<file path="src/rtl/wishbone_master_ctrl_if.sv">
// Wishbone classic bus bundle between the single-transfer initiator and a responder.
// Ports (signals):
//   wbm_cyc_o  bus cycle               wbm_stb_o  strobe
//   wbm_we_o   write enable            wbm_sel_o  byte selects (DW/8)
//   wbm_adr_o  byte address (AW)       wbm_dat_o  write data (DW)
//   wbm_ack_i  responder acknowledge   wbm_dat_i  responder read data (DW)
// Modports: master (initiator side), slave (responder side).
interface wishbone_master_ctrl_if #(
  parameter int AW = 32,
  parameter int DW = 32
);
  logic              wbm_cyc_o;
  logic              wbm_stb_o;
  logic              wbm_we_o;
  logic [DW/8-1:0]   wbm_sel_o;
  logic [AW-1:0]     wbm_adr_o;
  logic [DW-1:0]     wbm_dat_o;
  logic              wbm_ack_i;
  logic [DW-1:0]     wbm_dat_i;

  modport master (
    output wbm_cyc_o, wbm_stb_o, wbm_we_o, wbm_sel_o, wbm_adr_o, wbm_dat_o,
    input  wbm_ack_i, wbm_dat_i
  );

  modport slave (
    input  wbm_cyc_o, wbm_stb_o, wbm_we_o, wbm_sel_o, wbm_adr_o, wbm_dat_o,
    output wbm_ack_i, wbm_dat_i
  );
endinterface

</file>
<file path="src/rtl/wishbone_master_ctrl.sv">
// Wishbone classic single-transfer initiator. Takes one read/write command
// through a valid/ready handshake, runs one cyc/stb bus cycle and returns
// the read data, or an error when no ack arrives within TIMEOUT bus cycles.
// Ports:
//   wb_clk_i, wb_rst_i       clock, synchronous active-high reset
//   cmd_valid_i/cmd_ready_o  command handshake; cmd_we_i/adr/dat/sel payload
//   rsp_valid_o/rsp_ready_i  response handshake; rsp_dat_o, rsp_err_o payload
//   wbm                      Wishbone bus (master modport)
module wishbone_master_ctrl #(
  parameter int AW      = 32,
  parameter int DW      = 32,
  parameter int TIMEOUT = 16
) (
  input  logic                        wb_clk_i,
  input  logic                        wb_rst_i,
  input  logic                        cmd_valid_i,
  output logic                        cmd_ready_o,
  input  logic                        cmd_we_i,
  input  logic [AW-1:0]               cmd_adr_i,
  input  logic [DW-1:0]               cmd_dat_i,
  input  logic [DW/8-1:0]             cmd_sel_i,
  output logic                        rsp_valid_o,
  input  logic                        rsp_ready_i,
  output logic [DW-1:0]               rsp_dat_o,
  output logic                        rsp_err_o,
  wishbone_master_ctrl_if.master      wbm
);

  localparam int SW = DW / 8;
  localparam int CW = $clog2(TIMEOUT + 1);
  localparam logic [CW-1:0] TMO_C = CW'(TIMEOUT);

  typedef enum logic [1:0] {
    ST_IDLE = 2'd0,
    ST_BUS  = 2'd1,
    ST_RESP = 2'd2
  } state_e;

  state_e          state_r, state_s;
  logic [CW-1:0]   cnt_r, cnt_s;
  logic            cyc_r, cyc_s;
  logic            stb_r, stb_s;
  logic            we_r, we_s;
  logic [SW-1:0]   sel_r, sel_s;
  logic [AW-1:0]   adr_r, adr_s;
  logic [DW-1:0]   dat_r, dat_s;
  logic            ready_r, ready_s;
  logic            rsp_valid_r, rsp_valid_s;
  logic [DW-1:0]   rsp_dat_r, rsp_dat_s;
  logic            rsp_err_r, rsp_err_s;
  logic [CW-1:0]   cnt_inc_s;

  assign cnt_inc_s = cnt_r + CW'(1'b1);

  // Next-state and next-output logic; every output is registered from these.
  always_comb begin
    state_s     = state_r;
    cnt_s       = cnt_r;
    cyc_s       = cyc_r;
    stb_s       = stb_r;
    we_s        = we_r;
    sel_s       = sel_r;
    adr_s       = adr_r;
    dat_s       = dat_r;
    ready_s     = ready_r;
    rsp_valid_s = rsp_valid_r;
    rsp_dat_s   = rsp_dat_r;
    rsp_err_s   = rsp_err_r;
    case (state_r)
      ST_IDLE: begin
        if (cmd_valid_i) begin
          we_s    = cmd_we_i;
          adr_s   = cmd_adr_i;
          dat_s   = cmd_dat_i;
          sel_s   = cmd_sel_i;
          cnt_s   = {CW{1'b0}};
          cyc_s   = 1'b1;
          stb_s   = 1'b1;
          ready_s = 1'b0;
          state_s = ST_BUS;
        end else begin
          ready_s = 1'b1;
        end
      end
      ST_BUS: begin
        cnt_s = cnt_inc_s;
        // Ack is checked first so it wins over a coinciding timeout.
        if (wbm.wbm_ack_i) begin
          cyc_s       = 1'b0;
          stb_s       = 1'b0;
          rsp_valid_s = 1'b1;
          rsp_err_s   = 1'b0;
          rsp_dat_s   = we_r ? {DW{1'b0}} : wbm.wbm_dat_i;
          state_s     = ST_RESP;
        end else if (cnt_inc_s == TMO_C) begin
          // This was the TIMEOUT-th strobe cycle without ack.
          cyc_s       = 1'b0;
          stb_s       = 1'b0;
          rsp_valid_s = 1'b1;
          rsp_err_s   = 1'b1;
          rsp_dat_s   = {DW{1'b0}};
          state_s     = ST_RESP;
        end else begin
          state_s = ST_BUS;
        end
      end
      ST_RESP: begin
        if (rsp_ready_i) begin
          rsp_valid_s = 1'b0;
          rsp_err_s   = 1'b0;
          rsp_dat_s   = {DW{1'b0}};
          ready_s     = 1'b1;
          state_s     = ST_IDLE;
        end else begin
          state_s = ST_RESP;
        end
      end
      default: begin
        cyc_s       = 1'b0;
        stb_s       = 1'b0;
        rsp_valid_s = 1'b0;
        rsp_err_s   = 1'b0;
        rsp_dat_s   = {DW{1'b0}};
        ready_s     = 1'b1;
        state_s     = ST_IDLE;
      end
    endcase
  end

  // State and output registers with synchronous reset.
  always_ff @(posedge wb_clk_i) begin
    if (wb_rst_i) begin
      state_r     <= ST_IDLE;
      cnt_r       <= {CW{1'b0}};
      cyc_r       <= 1'b0;
      stb_r       <= 1'b0;
      we_r        <= 1'b0;
      sel_r       <= {SW{1'b0}};
      adr_r       <= {AW{1'b0}};
      dat_r       <= {DW{1'b0}};
      ready_r     <= 1'b1;
      rsp_valid_r <= 1'b0;
      rsp_dat_r   <= {DW{1'b0}};
      rsp_err_r   <= 1'b0;
    end else begin
      state_r     <= state_s;
      cnt_r       <= cnt_s;
      cyc_r       <= cyc_s;
      stb_r       <= stb_s;
      we_r        <= we_s;
      sel_r       <= sel_s;
      adr_r       <= adr_s;
      dat_r       <= dat_s;
      ready_r     <= ready_s;
      rsp_valid_r <= rsp_valid_s;
      rsp_dat_r   <= rsp_dat_s;
      rsp_err_r   <= rsp_err_s;
    end
  end

  assign cmd_ready_o   = ready_r;
  assign rsp_valid_o   = rsp_valid_r;
  assign rsp_dat_o     = rsp_dat_r;
  assign rsp_err_o     = rsp_err_r;
  assign wbm.wbm_cyc_o = cyc_r;
  assign wbm.wbm_stb_o = stb_r;
  assign wbm.wbm_we_o  = we_r;
  assign wbm.wbm_sel_o = sel_r;
  assign wbm.wbm_adr_o = adr_r;
  assign wbm.wbm_dat_o = dat_r;

endmodule

</file>
<file path="src/flat_wrapper.sv">
// flat-port wrapper written by rule: the top's interface ports become plain ports
module wishbone_master_ctrl_flat 
#(
  parameter int AW      = 32,
  parameter int DW      = 32,
  parameter int TIMEOUT = 16
)
  (wb_clk_i, wb_rst_i, cmd_valid_i, cmd_ready_o, cmd_we_i, cmd_adr_i, cmd_dat_i, cmd_sel_i, rsp_valid_o, rsp_ready_i, rsp_dat_o, rsp_err_o, wbm_wbm_cyc_o, wbm_wbm_stb_o, wbm_wbm_we_o, wbm_wbm_sel_o, wbm_wbm_adr_o, wbm_wbm_dat_o, wbm_wbm_ack_i, wbm_wbm_dat_i);
  wishbone_master_ctrl_if #(.AW(AW), .DW(DW)) wbm_i ();
  input  logic wb_clk_i;
  input  logic wb_rst_i;
  input  logic cmd_valid_i;
  output logic cmd_ready_o;
  input  logic cmd_we_i;
  input  logic [AW-1:0] cmd_adr_i;
  input  logic [DW-1:0] cmd_dat_i;
  input  logic [DW/8-1:0] cmd_sel_i;
  output logic rsp_valid_o;
  input  logic rsp_ready_i;
  output logic [DW-1:0] rsp_dat_o;
  output logic rsp_err_o;
  output wire logic [$bits(wbm_i.wbm_cyc_o)-1:0] wbm_wbm_cyc_o;
  output wire logic [$bits(wbm_i.wbm_stb_o)-1:0] wbm_wbm_stb_o;
  output wire logic [$bits(wbm_i.wbm_we_o)-1:0] wbm_wbm_we_o;
  output wire logic [$bits(wbm_i.wbm_sel_o)-1:0] wbm_wbm_sel_o;
  output wire logic [$bits(wbm_i.wbm_adr_o)-1:0] wbm_wbm_adr_o;
  output wire logic [$bits(wbm_i.wbm_dat_o)-1:0] wbm_wbm_dat_o;
  input wire logic [$bits(wbm_i.wbm_ack_i)-1:0] wbm_wbm_ack_i;
  input wire logic [$bits(wbm_i.wbm_dat_i)-1:0] wbm_wbm_dat_i;
  assign wbm_wbm_cyc_o = wbm_i.wbm_cyc_o;
  assign wbm_wbm_stb_o = wbm_i.wbm_stb_o;
  assign wbm_wbm_we_o = wbm_i.wbm_we_o;
  assign wbm_wbm_sel_o = wbm_i.wbm_sel_o;
  assign wbm_wbm_adr_o = wbm_i.wbm_adr_o;
  assign wbm_wbm_dat_o = wbm_i.wbm_dat_o;
  assign wbm_i.wbm_ack_i = wbm_wbm_ack_i;
  assign wbm_i.wbm_dat_i = wbm_wbm_dat_i;
  wishbone_master_ctrl #(.AW(AW), .DW(DW), .TIMEOUT(TIMEOUT)) u_core (.wb_clk_i(wb_clk_i), .wb_rst_i(wb_rst_i), .cmd_valid_i(cmd_valid_i), .cmd_ready_o(cmd_ready_o), .cmd_we_i(cmd_we_i), .cmd_adr_i(cmd_adr_i), .cmd_dat_i(cmd_dat_i), .cmd_sel_i(cmd_sel_i), .rsp_valid_o(rsp_valid_o), .rsp_ready_i(rsp_ready_i), .rsp_dat_o(rsp_dat_o), .rsp_err_o(rsp_err_o), .wbm(wbm_i));
endmodule
</file>
<file path="config.mk">
export PLATFORM = ihp-sg13g2
export DESIGN_NAME = wishbone_master_ctrl_flat
export DESIGN_NICKNAME = d
export VERILOG_FILES = /design/src/rtl/wishbone_master_ctrl_if.sv /design/src/rtl/wishbone_master_ctrl.sv /design/src/flat_wrapper.sv
export SDC_FILE = /design/constraint.sdc
export NUM_CORES = 1
export LEC_CHECK = 0
export CAP_MARGIN = 25
export CORE_ASPECT_RATIO = 1.25
export CORE_UTILIZATION = 40
export DETAILED_ROUTE_END_ITERATION = 10
export DONT_BUFFER_PORTS = 1
export SLEW_MARGIN = 20
export SYNTH_ARGS = -nofsm -noshare
export SYNTH_HDL_FRONTEND = slang
export SYNTH_SLANG_ARGS = --single-unit
</file>
<file path="constraint.sdc">
create_clock -name wb_clk_i -period 1.3 [get_ports wb_clk_i]
set_input_delay 0.065 -clock wb_clk_i [delete_from_list [all_inputs] [get_ports wb_clk_i]]
set_output_delay 0.065 -clock wb_clk_i [all_outputs]
set_load 0.01 [all_outputs]
</file>
Yosys cells after proc, flatten, opt, wreduce, memory -nomap -nowiden
Index checks and enable logic that the tools add are counted.
Cells by class
  equality and inequality tests: 6
  mux-type cells: 25
  $add $sub $neg: 1
  bitwise gates (word level): 3
  reduce and logical (&&, ||, !) cells: 7
Operators by type and width (number)
  $mux W32: 4
  $pmux W32 S3: 1
  $pmux W1 S3: 4
  $pmux W5 S2: 1
  $mux W1: 9
  $mux W2: 4
  $pmux W2 S3: 1
  $reduce_and A2 Y1: 3
  $reduce_and A3 Y1: 2
  $add A5 B1 Y5 const B: 1
  $eq A5 B5 Y1 const B: 1
  $mux W5: 1
  $ne A2 B2 Y1 const B: 2
  $ne A3 B2 Y1 const B: 1
  $not A1 Y1: 3
  $eq A2 B1 Y1 const B: 1
  $eq A2 B2 Y1 const B: 1
  $logic_not A2 Y1: 1
  $reduce_bool A2 Y1: 1
Storage, ports and cells
  word-level logic and storage cells: 53
  register bits after elaboration: 112
  input port bits: 106
  output and inout bits: 106

Depth between registers and ports, before layout
Gate-level depths: netlist of run 1.
  depth after elaboration: 5
  mapped depth: 7
  gate-level depth less buffers: 4

Worst setup path after synthesis of run 1
No wires, ideal clock.
  path type: register to register
  from: reg u_core.state_r[1]
  to: reg u_core.rsp_dat_r[10], in the netlist u_core.rsp_dat_o[10]
  data required time: 1.173 ns
  setup time: 0.127 ns
  stages on the path, launching flop included: 7
  data arrival time: 0.918 ns
  setup slack: 0.255 ns
  cells stage by stage: dfrbpq_1 > buf_16 > nand2b_2 > nor4_2 > buf_8 > nand2_2 > o21ai_1
Between the ends
  longest elaborated chain between the ends: 3
RTL lines
  start: declaration: line wishbone_master_ctrl.sv:39  | state_e state_r, state_s;
  start signal: assignment: line wishbone_master_ctrl.sv:146  | state_r <= state_s;
  $eq A2 B1 Y1, or another cell as far along: line wishbone_master_ctrl.sv:69  | case (state_r)
  $ne A3 B2 Y1 (no line), or another cell as far along
  $reduce_and A3 Y1 (no line)
  end signal: assignment: line wishbone_master_ctrl.sv:143  | rsp_dat_r <= {DW{1'b0}};
  end signal: assignment: line wishbone_master_ctrl.sv:156  | rsp_dat_r <= rsp_dat_s;
  end: declaration: line wishbone_master_ctrl.sv:49  | logic [DW-1:0] rsp_dat_r, rsp_dat_s;
Parallel ways exist; a longest one is shown, timed or not.
A chain may end at the register's enable or synchronous reset.

Final worst setup path of run 1
  from: reg u_core.state_r[0]
  to: reg u_core.cnt_r[3]
Between the ends
  longest elaborated chain between the ends: 3
RTL lines
  $eq A2 B1 Y1 or $logic_not A2 Y1 (tied branches): line wishbone_master_ctrl.sv:69
  $reduce_bool A2 Y1 (no line) or $ne A2 B2 Y1 (tied branches)
  $reduce_and A2 Y1 (no line)
  end signal: assignment: line wishbone_master_ctrl.sv:134  | cnt_r <= {CW{1'b0}};
  end signal: assignment: line wishbone_master_ctrl.sv:147  | cnt_r <= cnt_s;
  end: declaration: line wishbone_master_ctrl.sv:40  | logic [CW-1:0] cnt_r, cnt_s;
Parallel ways exist; a longest one is shown, timed or not.

==> results of run 1 <==
## stage by stage
stage	total power [mW]	cell area, um2	util	setup slack, ns
2_1_floorplan	5.31	9710	-	0.255
3_3_place_gp	5.40	9720	0.450	0.180
3_5_place_dp	5.42	9720	0.450	0.138
4_1_cts	8.35	11600	0.539	0.0230
5_1_grt	8.66	12400	0.572	0.00422
6_report	8.42	12400	0.572	0.0661
## repair_timing
action	4_1_cts	5_1_grt
endpoints found under the hold margin	112	71
hold buffers	72	41
resized for setup	0	7
endpoints found under the setup margin	0	5
## layer usage
layer	part of all wire	routed length, um	up-vias	global-route usage
Metal1	-	-	2112	-
Metal2	0.55	11500	1836	0.203
Metal3	0.42	8620	117	0.114
Metal4	0.030	632	0	0.000263
Metal5	0	0	-	0
## where the power goes
part	total, mW	switching (mW)	internal [mW]
combinational	0.610	0.293	0.317
sequential	5.02	0.134	4.89
clock	2.78	0.941	1.84
total	8.42	1.37	7.05
## state kept, by name (all words and copies together) (netlist names)
signal,flops
u_core.cmd_ready_o,1
u_core.cnt_r,5
u_core.rsp_dat_o,32
u_core.rsp_err_o,1
u_core.rsp_valid_o,1
u_core.state_r,2
u_core.wbm.wbm_adr_o,32
u_core.wbm.wbm_cyc_o,1
u_core.wbm.wbm_dat_o,32
u_core.wbm.wbm_sel_o,4
u_core.wbm.wbm_we_o,1
## cell type report
type / instances / share of cell area
Clock buffer: 17 / 0.0606
Inverter: 37 / 0.0163
Multi-Input combinational cell: 326 / 0.227
Sequential cell: 112 / 0.444
Tie cell: 112 / 0.0657
Timing Repair Buffer: 156 / 0.187
## cell usage in the layout (no fill, tap or decap), drive strengths merged
cell,n
o21ai,34
nor2b,2
nor4,1
a21oi,78
inv,37
or3,1
dlygate4sd3,112
a21o,2
or2,2
buf,61
nand2,173
nor3,1
dfrbpq,112
nor2,15
a22oi,5
nand2b,5
mux2,3
and4,1
tiehi,112
nand3,3
## cells by family after synthesis
| logic type | Yosys count | share of synthesized area |
|---|---|---|
| AO/OA/AOI/OAI | 119 | 0.123 |
| buffers and inverters | 72 | 0.0690 |
| flip-flops | 112 | 0.616 |
| multiplexers | 3 | 0.00611 |
| other | 1 | 0.000815 |
| AND/OR/NAND/NOR | 204 | 0.185 |
## worst reg2reg max path, stage by stage (launching register included)
cell and delay, ns:
dfrbpq_1 0.24, buf_1 0.12, o21ai_1 0.20, a22oi_1 0.11, nor2_1 0.07, dlygate4sd3_1 0.38
## final timing paths
path / end / cells past startpoint / start / slack [ns]
min reg2reg: u_core.wbm.wbm_adr_o[0] / 2 / u_core.wbm.wbm_adr_o[0] / 0.33
min: u_core.rsp_dat_o[30] / 4 / wb_rst_i / -0.0009
max reg2reg: u_core.cnt_r[3] / 5 / u_core.state_r[0] / 0.07
max: u_core.cnt_r[3] / 5 / u_core.state_r[0] / 0.07
==> results by group, run 1 <==
Run status
  – Run status: complete, but fails checks
  – Failing checks: negative hold slack, max-fanout violations

Floorplan
  – Rows: 43
  – Total core area: around 22,000 um2
  – Die span in x: roughly 170 um
  – Starting density of the core: 0.412
  – Tap cells: 0
  – Area of the die: approximately 34,000 um2
  – Chip height: a little over 200 um
  – I/O pin count: ~210

Clock tree
  – CTS H-tree depth: 4
  – Postcts setup bufs: 0
  – Clock latency on the worst-skew pair: between 0.2 and 0.3 ns
  – CTS buffer count: 17
  – Worst-path clk slew: ~0.030 ns
  – Clock tree buffer depth: 2
  – Clk sinks: around 110
  – CTS tree: done
  – Clock root cell: buf_8

Synthesis
  – Sequential fraction of the synthesis area: 0.616
  – Most frequent cell after synthesis: nand2_1
  – Cell count after synthesis: 511
  – Synth Register Bits: between 100 and 150
  – Main flop type after synthesis: dfrbpq_1
  – Syn Area/Cell: between 15 and 20 um2
  – Top cell type by total area after synthesis: dfrbpq_1
  – Distinct cell type count after synthesis: 26
  – Yosys top cell area share: 0.616
  – Top post-synthesis cells by area: dfrbpq_1 (62%), nand2_1 (12%), a21oi_1 (7.9%)
  – Synth warn: 1
  – Most frequent cells after synthesis: nand2_1 (143), dfrbpq_1 (112), a21oi_1 (78)
  – Post-Syn Area: slightly below 9000 um2

Worst setup path
  – CP bufs+invs: 2
  – Worst path required time: ~1.5 ns
  – Delay of the slowest cell on the worst path: about 0.37 ns
  – Setup crit end kind: flip-flop
  – CP Launch Type: flip-flop
  – Worst EP arrival: roughly 1.4 ns
  – Worst path top cell family by delay: buffers and inverters
  – Crit-path slowest cell: dlygate4sd3_1
  – CP Class: reg2reg
  – Crit-path max FO: 8
  – Worst path cell trace: buf_1, o21ai_1, a22oi_1, nor2_1, dlygate4sd3_1

Finish
  – Area used by multi-input combinational logic: between 2000 and 3000 um2
  – Fill cells: 1,076
  – Nets: slightly below 900
  – Area Overhead vs Synth: 38.9%
  – Antenna cells: 0
  – Fin cells: between 700 and 800
  – Register area: about 5500 um2
  – Share of cells above drive strength 1: 0.0934

STA
  – Setup violations, final: 0
  – Max-fanout violation count: 2
  – Layout Skew: 0.00485 ns
  – Maximum clock frequency: a little over 0.8 GHz
  – Worst-Margin Slew: approximately 0.22 ns
  – Max-slew violation count: 0
  – Setup TNS Final: 0 ns
  – Final period util: 0.949
  – RSZ-0062 raised after global routing: false
  – Fin. Hold Viols: 2
  – Hold Slack: -0.000880 ns
  – Minimum clock period: around 1.2 ns
  – Slew margin rel.: 0.914

Global route
  – GR Overflow Total: 0
  – First-pass GRT wire length: about 29 mm
  – Vias in the first global route: 3,820
  – Global-route usage over all layers: 0.0769
  – Largest net degree at the start of global routing: 83
  – Initial antenna violation count: 0

Routing
  – DR pass1 iterations: 4
  – DRC: 0
  – Via count: between 4,000 and 5,000
  – DR vias/cell: between 5 and 6
  – Routed Antenna Nets: 0
  – 1st-iter DRT viols: 180
  – Total Wirelength: 20.7 mm
  – WL per Instance: approximately 27 um

Flow run
  – Max-Cap Viols: 0

Worst hold path
  – HP Class: in2reg

Pwr
  – Pwr/cell area: between 600 and 700 nW/um2
  – P_leak: ~680 nW
  – VDD IR-drop max: 13.0 mV

Place
  – Port-buffer cells: 0
  – DP Cell Count: 630
  – DP HPWL: between 15 and 20 mm
  – Routability cong.: between 0.5 and 0.6
(Power assumes the default switching activity.)
==> run 2, diff against run 1 <==
- CORE_ASPECT_RATIO: 1.25 -> 0.7
- CORE_UTILIZATION: 40 -> 45
- GPL_ROUTABILITY_DRIVEN: unset -> 0
==> run 2 against run 1 <==
The run ends with max-fanout violations unresolved. Register-to-register slack hardly changed. Clock skew is 0.0015 ns lower. Sequential power hardly changed. Core utilization is 7.4 points higher.
==> results by group, run 2 (synthesized netlist as in run 1, its figures left out) <==
Clock tree
  – CTS H-tree depth: 4 (unchanged)
  – Clock tree buffer depth: 2 (unchanged)
  – CTS tree: done (unchanged)
  – Clock latency on the worst-skew pair: 0.29 ns (about the same)
  – Postcts setup bufs: 0 (unchanged)
  – Clock root cell: buf_8 (unchanged)
  – Clk sinks: 112 (unchanged)
  – Worst-path clk slew: 0.03 ns (about the same)
  – CTS buffer count: 17 (unchanged)

Worst setup path
  – Worst EP arrival: 1.40 ns (was 1.41 ns)
  – CP Class: reg2reg (unchanged)
  – Crit-path slowest cell: dlygate4sd3_1 (unchanged)
  – Delay of the slowest cell on the worst path: 0.38 ns (was 0.37 ns)
  – Worst path cell trace: buf_2, nand2b_1, o21ai_1, a21oi_1, or2_1, dlygate4sd3_1 (was buf_1, o21ai_1, a22oi_1, nor2_1, dlygate4sd3_1)
  – Setup crit end kind: flip-flop (unchanged)
  – CP Launch Type: flip-flop (unchanged)
  – Crit-path max FO: 8 (unchanged)
  – Worst path required time: 1.47 ns (about the same)

Pwr
  – P_leak: 514 nW (was 679 nW)
  – VDD IR-drop max: 12.9 mV (was 13.0 mV)
  – Overall power: 8.40 mW (was 8.42 mW)
  – Pwr/cell area: 684 nW/um2 (was 680 nW/um2)

Global route
  – GR Overflow Total: 0 (unchanged)
  – First-pass GRT wire length: 28.2 mm (was 29.1 mm)
  – Largest net degree at the start of global routing: 83 (unchanged)
  – Global-route usage over all layers: 0.0812 (was 0.0769)
  – Initial antenna violation count: 0 (unchanged)
  – Vias in the first global route: 3,803 (was 3,820)

Routing
  – DR vias/cell: 5.24 (was 5.35)
  – Routed Antenna Nets: 0 (unchanged)
  – Via count: 3,949 (was 4,065)
  – WL per Instance: 27.3 um (about the same)
  – 1st-iter DRT viols: 141 (was 180)
  – DRC: 0 (unchanged)
  – Total Wirelength: 20.6 mm (was 20.7 mm)
  – DR pass1 iterations: 4 (unchanged)

STA
  – Setup violations, final: 0 (unchanged)
  – Worst-Margin Slew: 0.221 ns (was 0.216 ns)
  – Slew margin rel.: 0.912 (was 0.914)
  – Max-fanout violation count: 2 (unchanged)
  – Max-slew violation count: 0 (unchanged)
  – Layout Skew: 0.00332 ns (was 0.00485 ns)
  – Final period util: 0.941 (was 0.949)
  – Maximum clock frequency: 0.818 GHz (was 0.810 GHz)
  – Fin. Hold Viols: 0 (was 2)
  – Hold Slack: 0.00778 ns (was -0.000880 ns)
  – Minimum clock period: 1.22 ns (was 1.23 ns)

Place
  – DP Cell Count: 626 (was 630)
  – DP HPWL: 14.9 mm (was 15.2 mm)
  – Port-buffer cells: 0 (unchanged)

Floorplan
  – Rows: 30 (was 43)
  – Die span in x: 203 um (was 168 um)
  – Tap cells: 0 (unchanged)
  – Starting density of the core: 0.469 (was 0.412)
  – Area of the die: 31,000 um2 (was 34,000 um2)
  – Chip height: 153 um (was 202 um)
  – I/O pin count: 212 (unchanged)
  – Total core area: 19,000 um2 (was 21,600 um2)

Run status
  – Run status: complete, but fails checks (unchanged)
  – Failing checks: max-fanout violations (was negative hold slack, max-fanout violations)

Finish
  – Most frequent cells in the layout: nand2_1 (143), dfrbpq_1 (112), tiehi (112), dlygate4sd3_1 (110), a21oi_1 (78) (was nand2_1 (143), dlygate4sd3_1 (112), dfrbpq_1 (112), tiehi (112), a21oi_1 (78))
  – Nets: 862 (was 868)
  – Register area: 5490 um2 (unchanged)
  – Antenna cells: 0 (unchanged)
  – Share of cells above drive strength 1: 0.0981 (was 0.0934)
  – Fin cells: 754 (was 760)
  – Area used by multi-input combinational logic: 2800 um2 (was 2810 um2)
  – Commonest non-fill, non-tap cell in the layout: nand2_1 (unchanged)
  – Area Overhead vs Synth: 37.8% (was 38.9%)
  – Fill cells: 893 (was 1,076)

Worst hold path
  – HP Class: in2reg (unchanged)

Flow run
  – Max-Cap Viols: 0 (unchanged)
run 2: cell types whose count changed in the layout (fill, tap and decap cells not counted), sizes merged:
| cell | previous run | this run |
|---|---|---|
| buf | 61 | 57 |
| dlygate4sd3 | 112 | 110 |
run 2: power breakdown:
| part | total [mW] | internal, mW | switching (mW) |
|---|---|---|---|
| registers | 5.03 | 4.89 | 0.135 |
| clock network | 2.77 | 1.84 | 0.932 |
| logic | 0.600 | 0.310 | 0.290 |
run 2: layer usage:
layer	wire length [um]	track usage
Metal2	11800	0.205
Metal4	244	0
Metal5	0	0
Metal3	8550	0.129
run 2: per-stage QoR:
step | util | instance area (um2) | setup slack (ns) | setup TNS (ns)
after floorplan | - | 9710 | 0.255 | 0
after global placement | 0.509 | 9670 | 0.178 | 0
after detailed placement | 0.509 | 9670 | 0.141 | 0
after CTS | 0.593 | 11300 | 0.0319 | 0
after global routing | 0.646 | 12300 | -0.00576 | -0.00576
final | 0.646 | 12300 | 0.0768 | 0
run 2: worst max-delay path, delay by kind of cell (launching register included):
kind,cells,cell delay [ns]
flip-flops,1,0.21
AO/OA/AOI/OAI,2,0.18
buffers and inverters,2,0.52
AND/OR/NAND/NOR,2,0.20
run 2: final cells by class:
class,instances,share of cell area
flip-flops and latches,112,0.447
clock buffers,17,0.0611
multi-input cells,326,0.228
tie cells,112,0.0662
repair buffers,150,0.181
inverters,37,0.0164
run 2: path summary, 6_finish.rpt:
| kind | startpoint | endpoint | slack (ns) | cells after the start |
|---|---|---|---|---|
| max | u_core.state_r[1] | u_core.cmd_ready_o | 0.08 | 6 |
| min | wbm_wbm_ack_i | u_core.rsp_valid_o | 0.008 | 3 |
| max reg2reg | u_core.state_r[1] | u_core.cmd_ready_o | 0.08 | 6 |
| min reg2reg | u_core.cnt_r[4] | u_core.cnt_r[4] | 0.32 | 2 |
run 2: what timing repair did:
item | 4_1_cts | 5_1_grt
hold buffers | 52 | 59
endpoints found under the setup margin | 0 | 12
hold endpoints to repair | 112 | 73
gates resized for setup | 0 | 7
==> run 3, diff against run 2 <==
- ABC_AREA: unset -> 1
- CORE_ASPECT_RATIO: 0.7 -> 0.5
- REMOVE_ABC_BUFFERS: unset -> 1
==> run 3 against run 2 <==
The flow still finishes with violations (max-fanout violations). Final cell count is 3.6% higher. Hold slack better by 0.10 ns. Total power increased by 4.3%. Flip-flop and latch count unchanged. Global-route usage rose by 0.48 points. Largest cell class unchanged. Largest power group unchanged.
==> results by group, run 3 <==
Pwr
  – Seq pwr share: 0.592 (was 0.598)
  – Pwr/cell area: 694 nW/um2 (was 684 nW/um2)
  – P_leak: 542 nW (was 514 nW)
  – P_sw: 1.55 mW (was 1.36 mW)
  – Gate power share: 0.088 (was 0.071)
  – Int Pwr: 7.21 mW (was 7.04 mW)
  – Clock Power Share: 0.320 (was 0.330)
  – Sw Share: 0.177 (was 0.162)
  – VDD IR-drop max: 9.64 mV (was 12.9 mV)

Place
  – DP HPWL: 14.8 mm (was 14.9 mm)
  – DP Worst Slack: -0.0506 ns (was 0.141 ns)
  – Port-buffer cells: 0 (unchanged)
  – DP Cell Count: 649 (was 626)

Synthesis
  – Top cell type by total area after synthesis: dfrbpq_1 (unchanged)
  – Main flop type after synthesis: dfrbpq_1 (unchanged)
  – Cell count after synthesis: 509 (was 511)
  – Most frequent cells after synthesis: dfrbpq_1 (112), inv_1 (79), a21oi_1 (78) (was nand2_1 (143), dfrbpq_1 (112), a21oi_1 (78))
  – Sequential fraction of the synthesis area: 0.605 (was 0.616)
  – Synth warn: 1 (unchanged)
  – Synth Register Bits: 112 (unchanged)
  – Syn Area/Cell: 17.8 um2 (was 17.4 um2)
  – Top post-synthesis cells by area: dfrbpq_1 (61%), a21oi_1 (7.8%), o21ai_1 (7.4%) (was dfrbpq_1 (62%), nand2_1 (12%), a21oi_1 (7.9%))
  – Post-Syn Area: 9060 um2 (was 8910 um2)
  – Yosys top cell area share: 0.605 (was 0.616)
  – Most frequent cell after synthesis: dfrbpq_1 (was nand2_1)
  – Distinct cell type count after synthesis: 25 (was 26)

STA
  – Max-slew violation count: 0 (unchanged)
  – Setup violations, final: 0 (unchanged)
  – Worst-Margin Slew: 0.258 ns (was 0.221 ns)
  – Layout Skew: 0.00584 ns (was 0.00332 ns)
  – Max-fanout violation count: 1 (was 2)
  – Minimum clock period: 1.19 ns (was 1.22 ns)
  – PnR worst setup slack: 0.110 ns (was 0.0768 ns)
  – Setup TNS Final: 0 ns (unchanged)
  – Slew margin rel.: 0.897 (was 0.912)
  – Final period util: 0.916 (was 0.941)
  – Fin. Hold Viols: 0 (unchanged)
  – RSZ-0062 raised after global routing: false
  – Hold Slack: 0.109 ns (was 0.00778 ns)
  – Maximum clock frequency: 0.840 GHz (was 0.818 GHz)

Worst setup path
  – Delay of the slowest cell on the worst path: 0.22 ns (was 0.38 ns)
  – Worst path top cell family by delay: buffers and inverters (unchanged)
  – CP Launch Type: flip-flop (unchanged)
  – Crit-path slowest cell: dfrbpq_1 (was dlygate4sd3_1)
  – Worst path most repeated cell: buf_8
  – Worst path cell trace: nor2_2, inv_1, nor2_2, buf_8, buf_8, buf_8, buf_2, buf_4, o21ai_1, a21oi_1 (was buf_2, nand2b_1, o21ai_1, a21oi_1, or2_1, dlygate4sd3_1)
  – CP bufs+invs: 6 (was 2)
  – Crit-path max FO: 8 (unchanged)
  – Setup crit end kind: flip-flop (unchanged)
  – Worst path required time: 1.47 ns (about the same)
  – Worst EP arrival: 1.36 ns (was 1.40 ns)
  – CP Class: reg2reg (unchanged)

Clock tree
  – Clock latency on the worst-skew pair: 0.30 ns (was 0.29 ns)
  – CTS H-tree depth: 4 (unchanged)
  – Worst-path clk slew: 0.03 ns (about the same)
  – CTS tree: done (unchanged)
  – Clock tree buffer depth: 2 (unchanged)
  – Clock root cell: buf_8 (unchanged)
  – Clk sinks: 112 (unchanged)
  – CTS buffer count: 17 (unchanged)

Floorplan
  – Area of the die: 31,900 um2 (was 31,000 um2)
  – Starting density of the core: 0.461 (was 0.469)
  – I/O pin count: 212 (unchanged)
  – Die span in x: 236 um (was 203 um)
  – Rows: 26 (was 30)
  – Tap cells: 0 (unchanged)
  – Chip height: 135 um (was 153 um)
  – Total core area: 19,700 um2 (was 19,000 um2)

Finish
  – Antenna cells: 0 (unchanged)
  – Fill cells: 922 (was 893)
  – Most frequent cells in the layout: dfrbpq_1 (112), tiehi (112), dlygate4sd3_1 (105), inv_1 (79), a21oi_1 (78) (was nand2_1 (143), dfrbpq_1 (112), tiehi (112), dlygate4sd3_1 (110), a21oi_1 (78))
  – Final Core Density: 0.641 (was 0.646)
  – Nets: 889 (was 862)
  – Register area: 5490 um2 (unchanged)
  – Share of cells above drive strength 1: 0.138 (was 0.0981)
  – Area used by multi-input combinational logic: 2710 um2 (was 2800 um2)
  – Fin cells: 781 (was 754)
  – Area Overhead vs Synth: 39.2% (was 37.8%)

Global route
  – First-pass GRT wire length: 30.8 mm (was 28.2 mm)
  – Largest net degree at the start of global routing: 36 (was 83)
  – GR Overflow Total: 0 (unchanged)
  – Global-route usage over all layers: 0.0860 (was 0.0812)
  – Vias in the first global route: 4,253 (was 3,803)
  – Initial antenna violation count: 0 (unchanged)

Routing
  – WL per Instance: 27.0 um (was 27.3 um)
  – Routed Antenna Nets: 0 (unchanged)
  – DRC: 0 (unchanged)
  – DR pass1 iterations: 5 (was 4)
  – 1st-iter DRT viols: 302 (was 141)
  – Total Wirelength: 21.1 mm (was 20.6 mm)
  – DR vias/cell: 5.31 (was 5.24)
  – Via count: 4,144 (was 3,949)

Run status
  – Failing checks: max-fanout violations (unchanged)
  – Run status: complete, but fails checks (unchanged)

Worst hold path
  – HP Class: in2reg (unchanged)

Flow run
  – Max-Cap Viols: 0 (unchanged)
-- run 3: path summary, 6_finish.rpt --
path	cells after the start	slack, ns	to	startpoint
worst max-delay path	10	0.11	u_core.wbm.wbm_dat_o[3]	u_core.state_r[1]
worst min-delay path	4	0.11	u_core.rsp_dat_o[26]	rsp_ready_i
worst max register to register	10	0.11	u_core.wbm.wbm_dat_o[3]	u_core.state_r[1]
worst min register to register	2	0.29	u_core.cnt_r[3]	u_core.cnt_r[3]
-- run 3: what timing repair did --
item	4_1_cts	5_1_grt
gates resized for setup	3	4
setup endpoints to repair	4	25
hold buffers	105	0
pin swaps	0	2
endpoints found under the hold margin	105	0
setup buffers	0	4
-- run 3: stage by stage --
step / total power [mW] / area (um2)
floorplan: 5.52 / 9450
global placement: 5.73 / 10000
detailed placement: 5.75 / 10100
CTS: 8.80 / 12500
global route: 9.04 / 12600
finish: 8.76 / 12600
-- run 3: power by group through the flow --
stage	clock, mW	combinational (mW)	sequential, mW
2_1_floorplan	0	0.361	5.16
3_3_place_gp	0	0.496	5.23
3_5_place_dp	0	0.515	5.24
4_1_cts	2.86	0.739	5.19
5_1_grt	2.97	0.851	5.21
6_report	2.80	0.772	5.19
-- run 3: routing by layer --
layer	vias to the layer above	wire [um]	global-route usage
Metal5	-	12	0
Metal4	2	828	0.00397
Metal3	99	7860	0.117
Metal2	1879	12400	0.238
Metal1	2164	-	-
-- run 3: cell type report --
type	count	area share
inverters	81	0.0358
multi-input cells	280	0.215
repair buffers	179	0.191
tie cells	112	0.0644
flip-flops and latches	112	0.435
clock buffers	17	0.0594
-- run 3: cell families after synthesis --
kind of cell           count (synthesis)  synth area share
AOI/OAI and AO/OA                    183             0.202
buffers and inverters                116            0.0957
DFF                                  112             0.605
and+or+nand+nor                       97            0.0965
other                                  1          0.000801
-- run 3: tightest hold or removal path: stages --
cell and delay, ns:
nand3b_1 0.07, nand3_1 0.13, nand2_2 0.05, a21oi_2 0.05
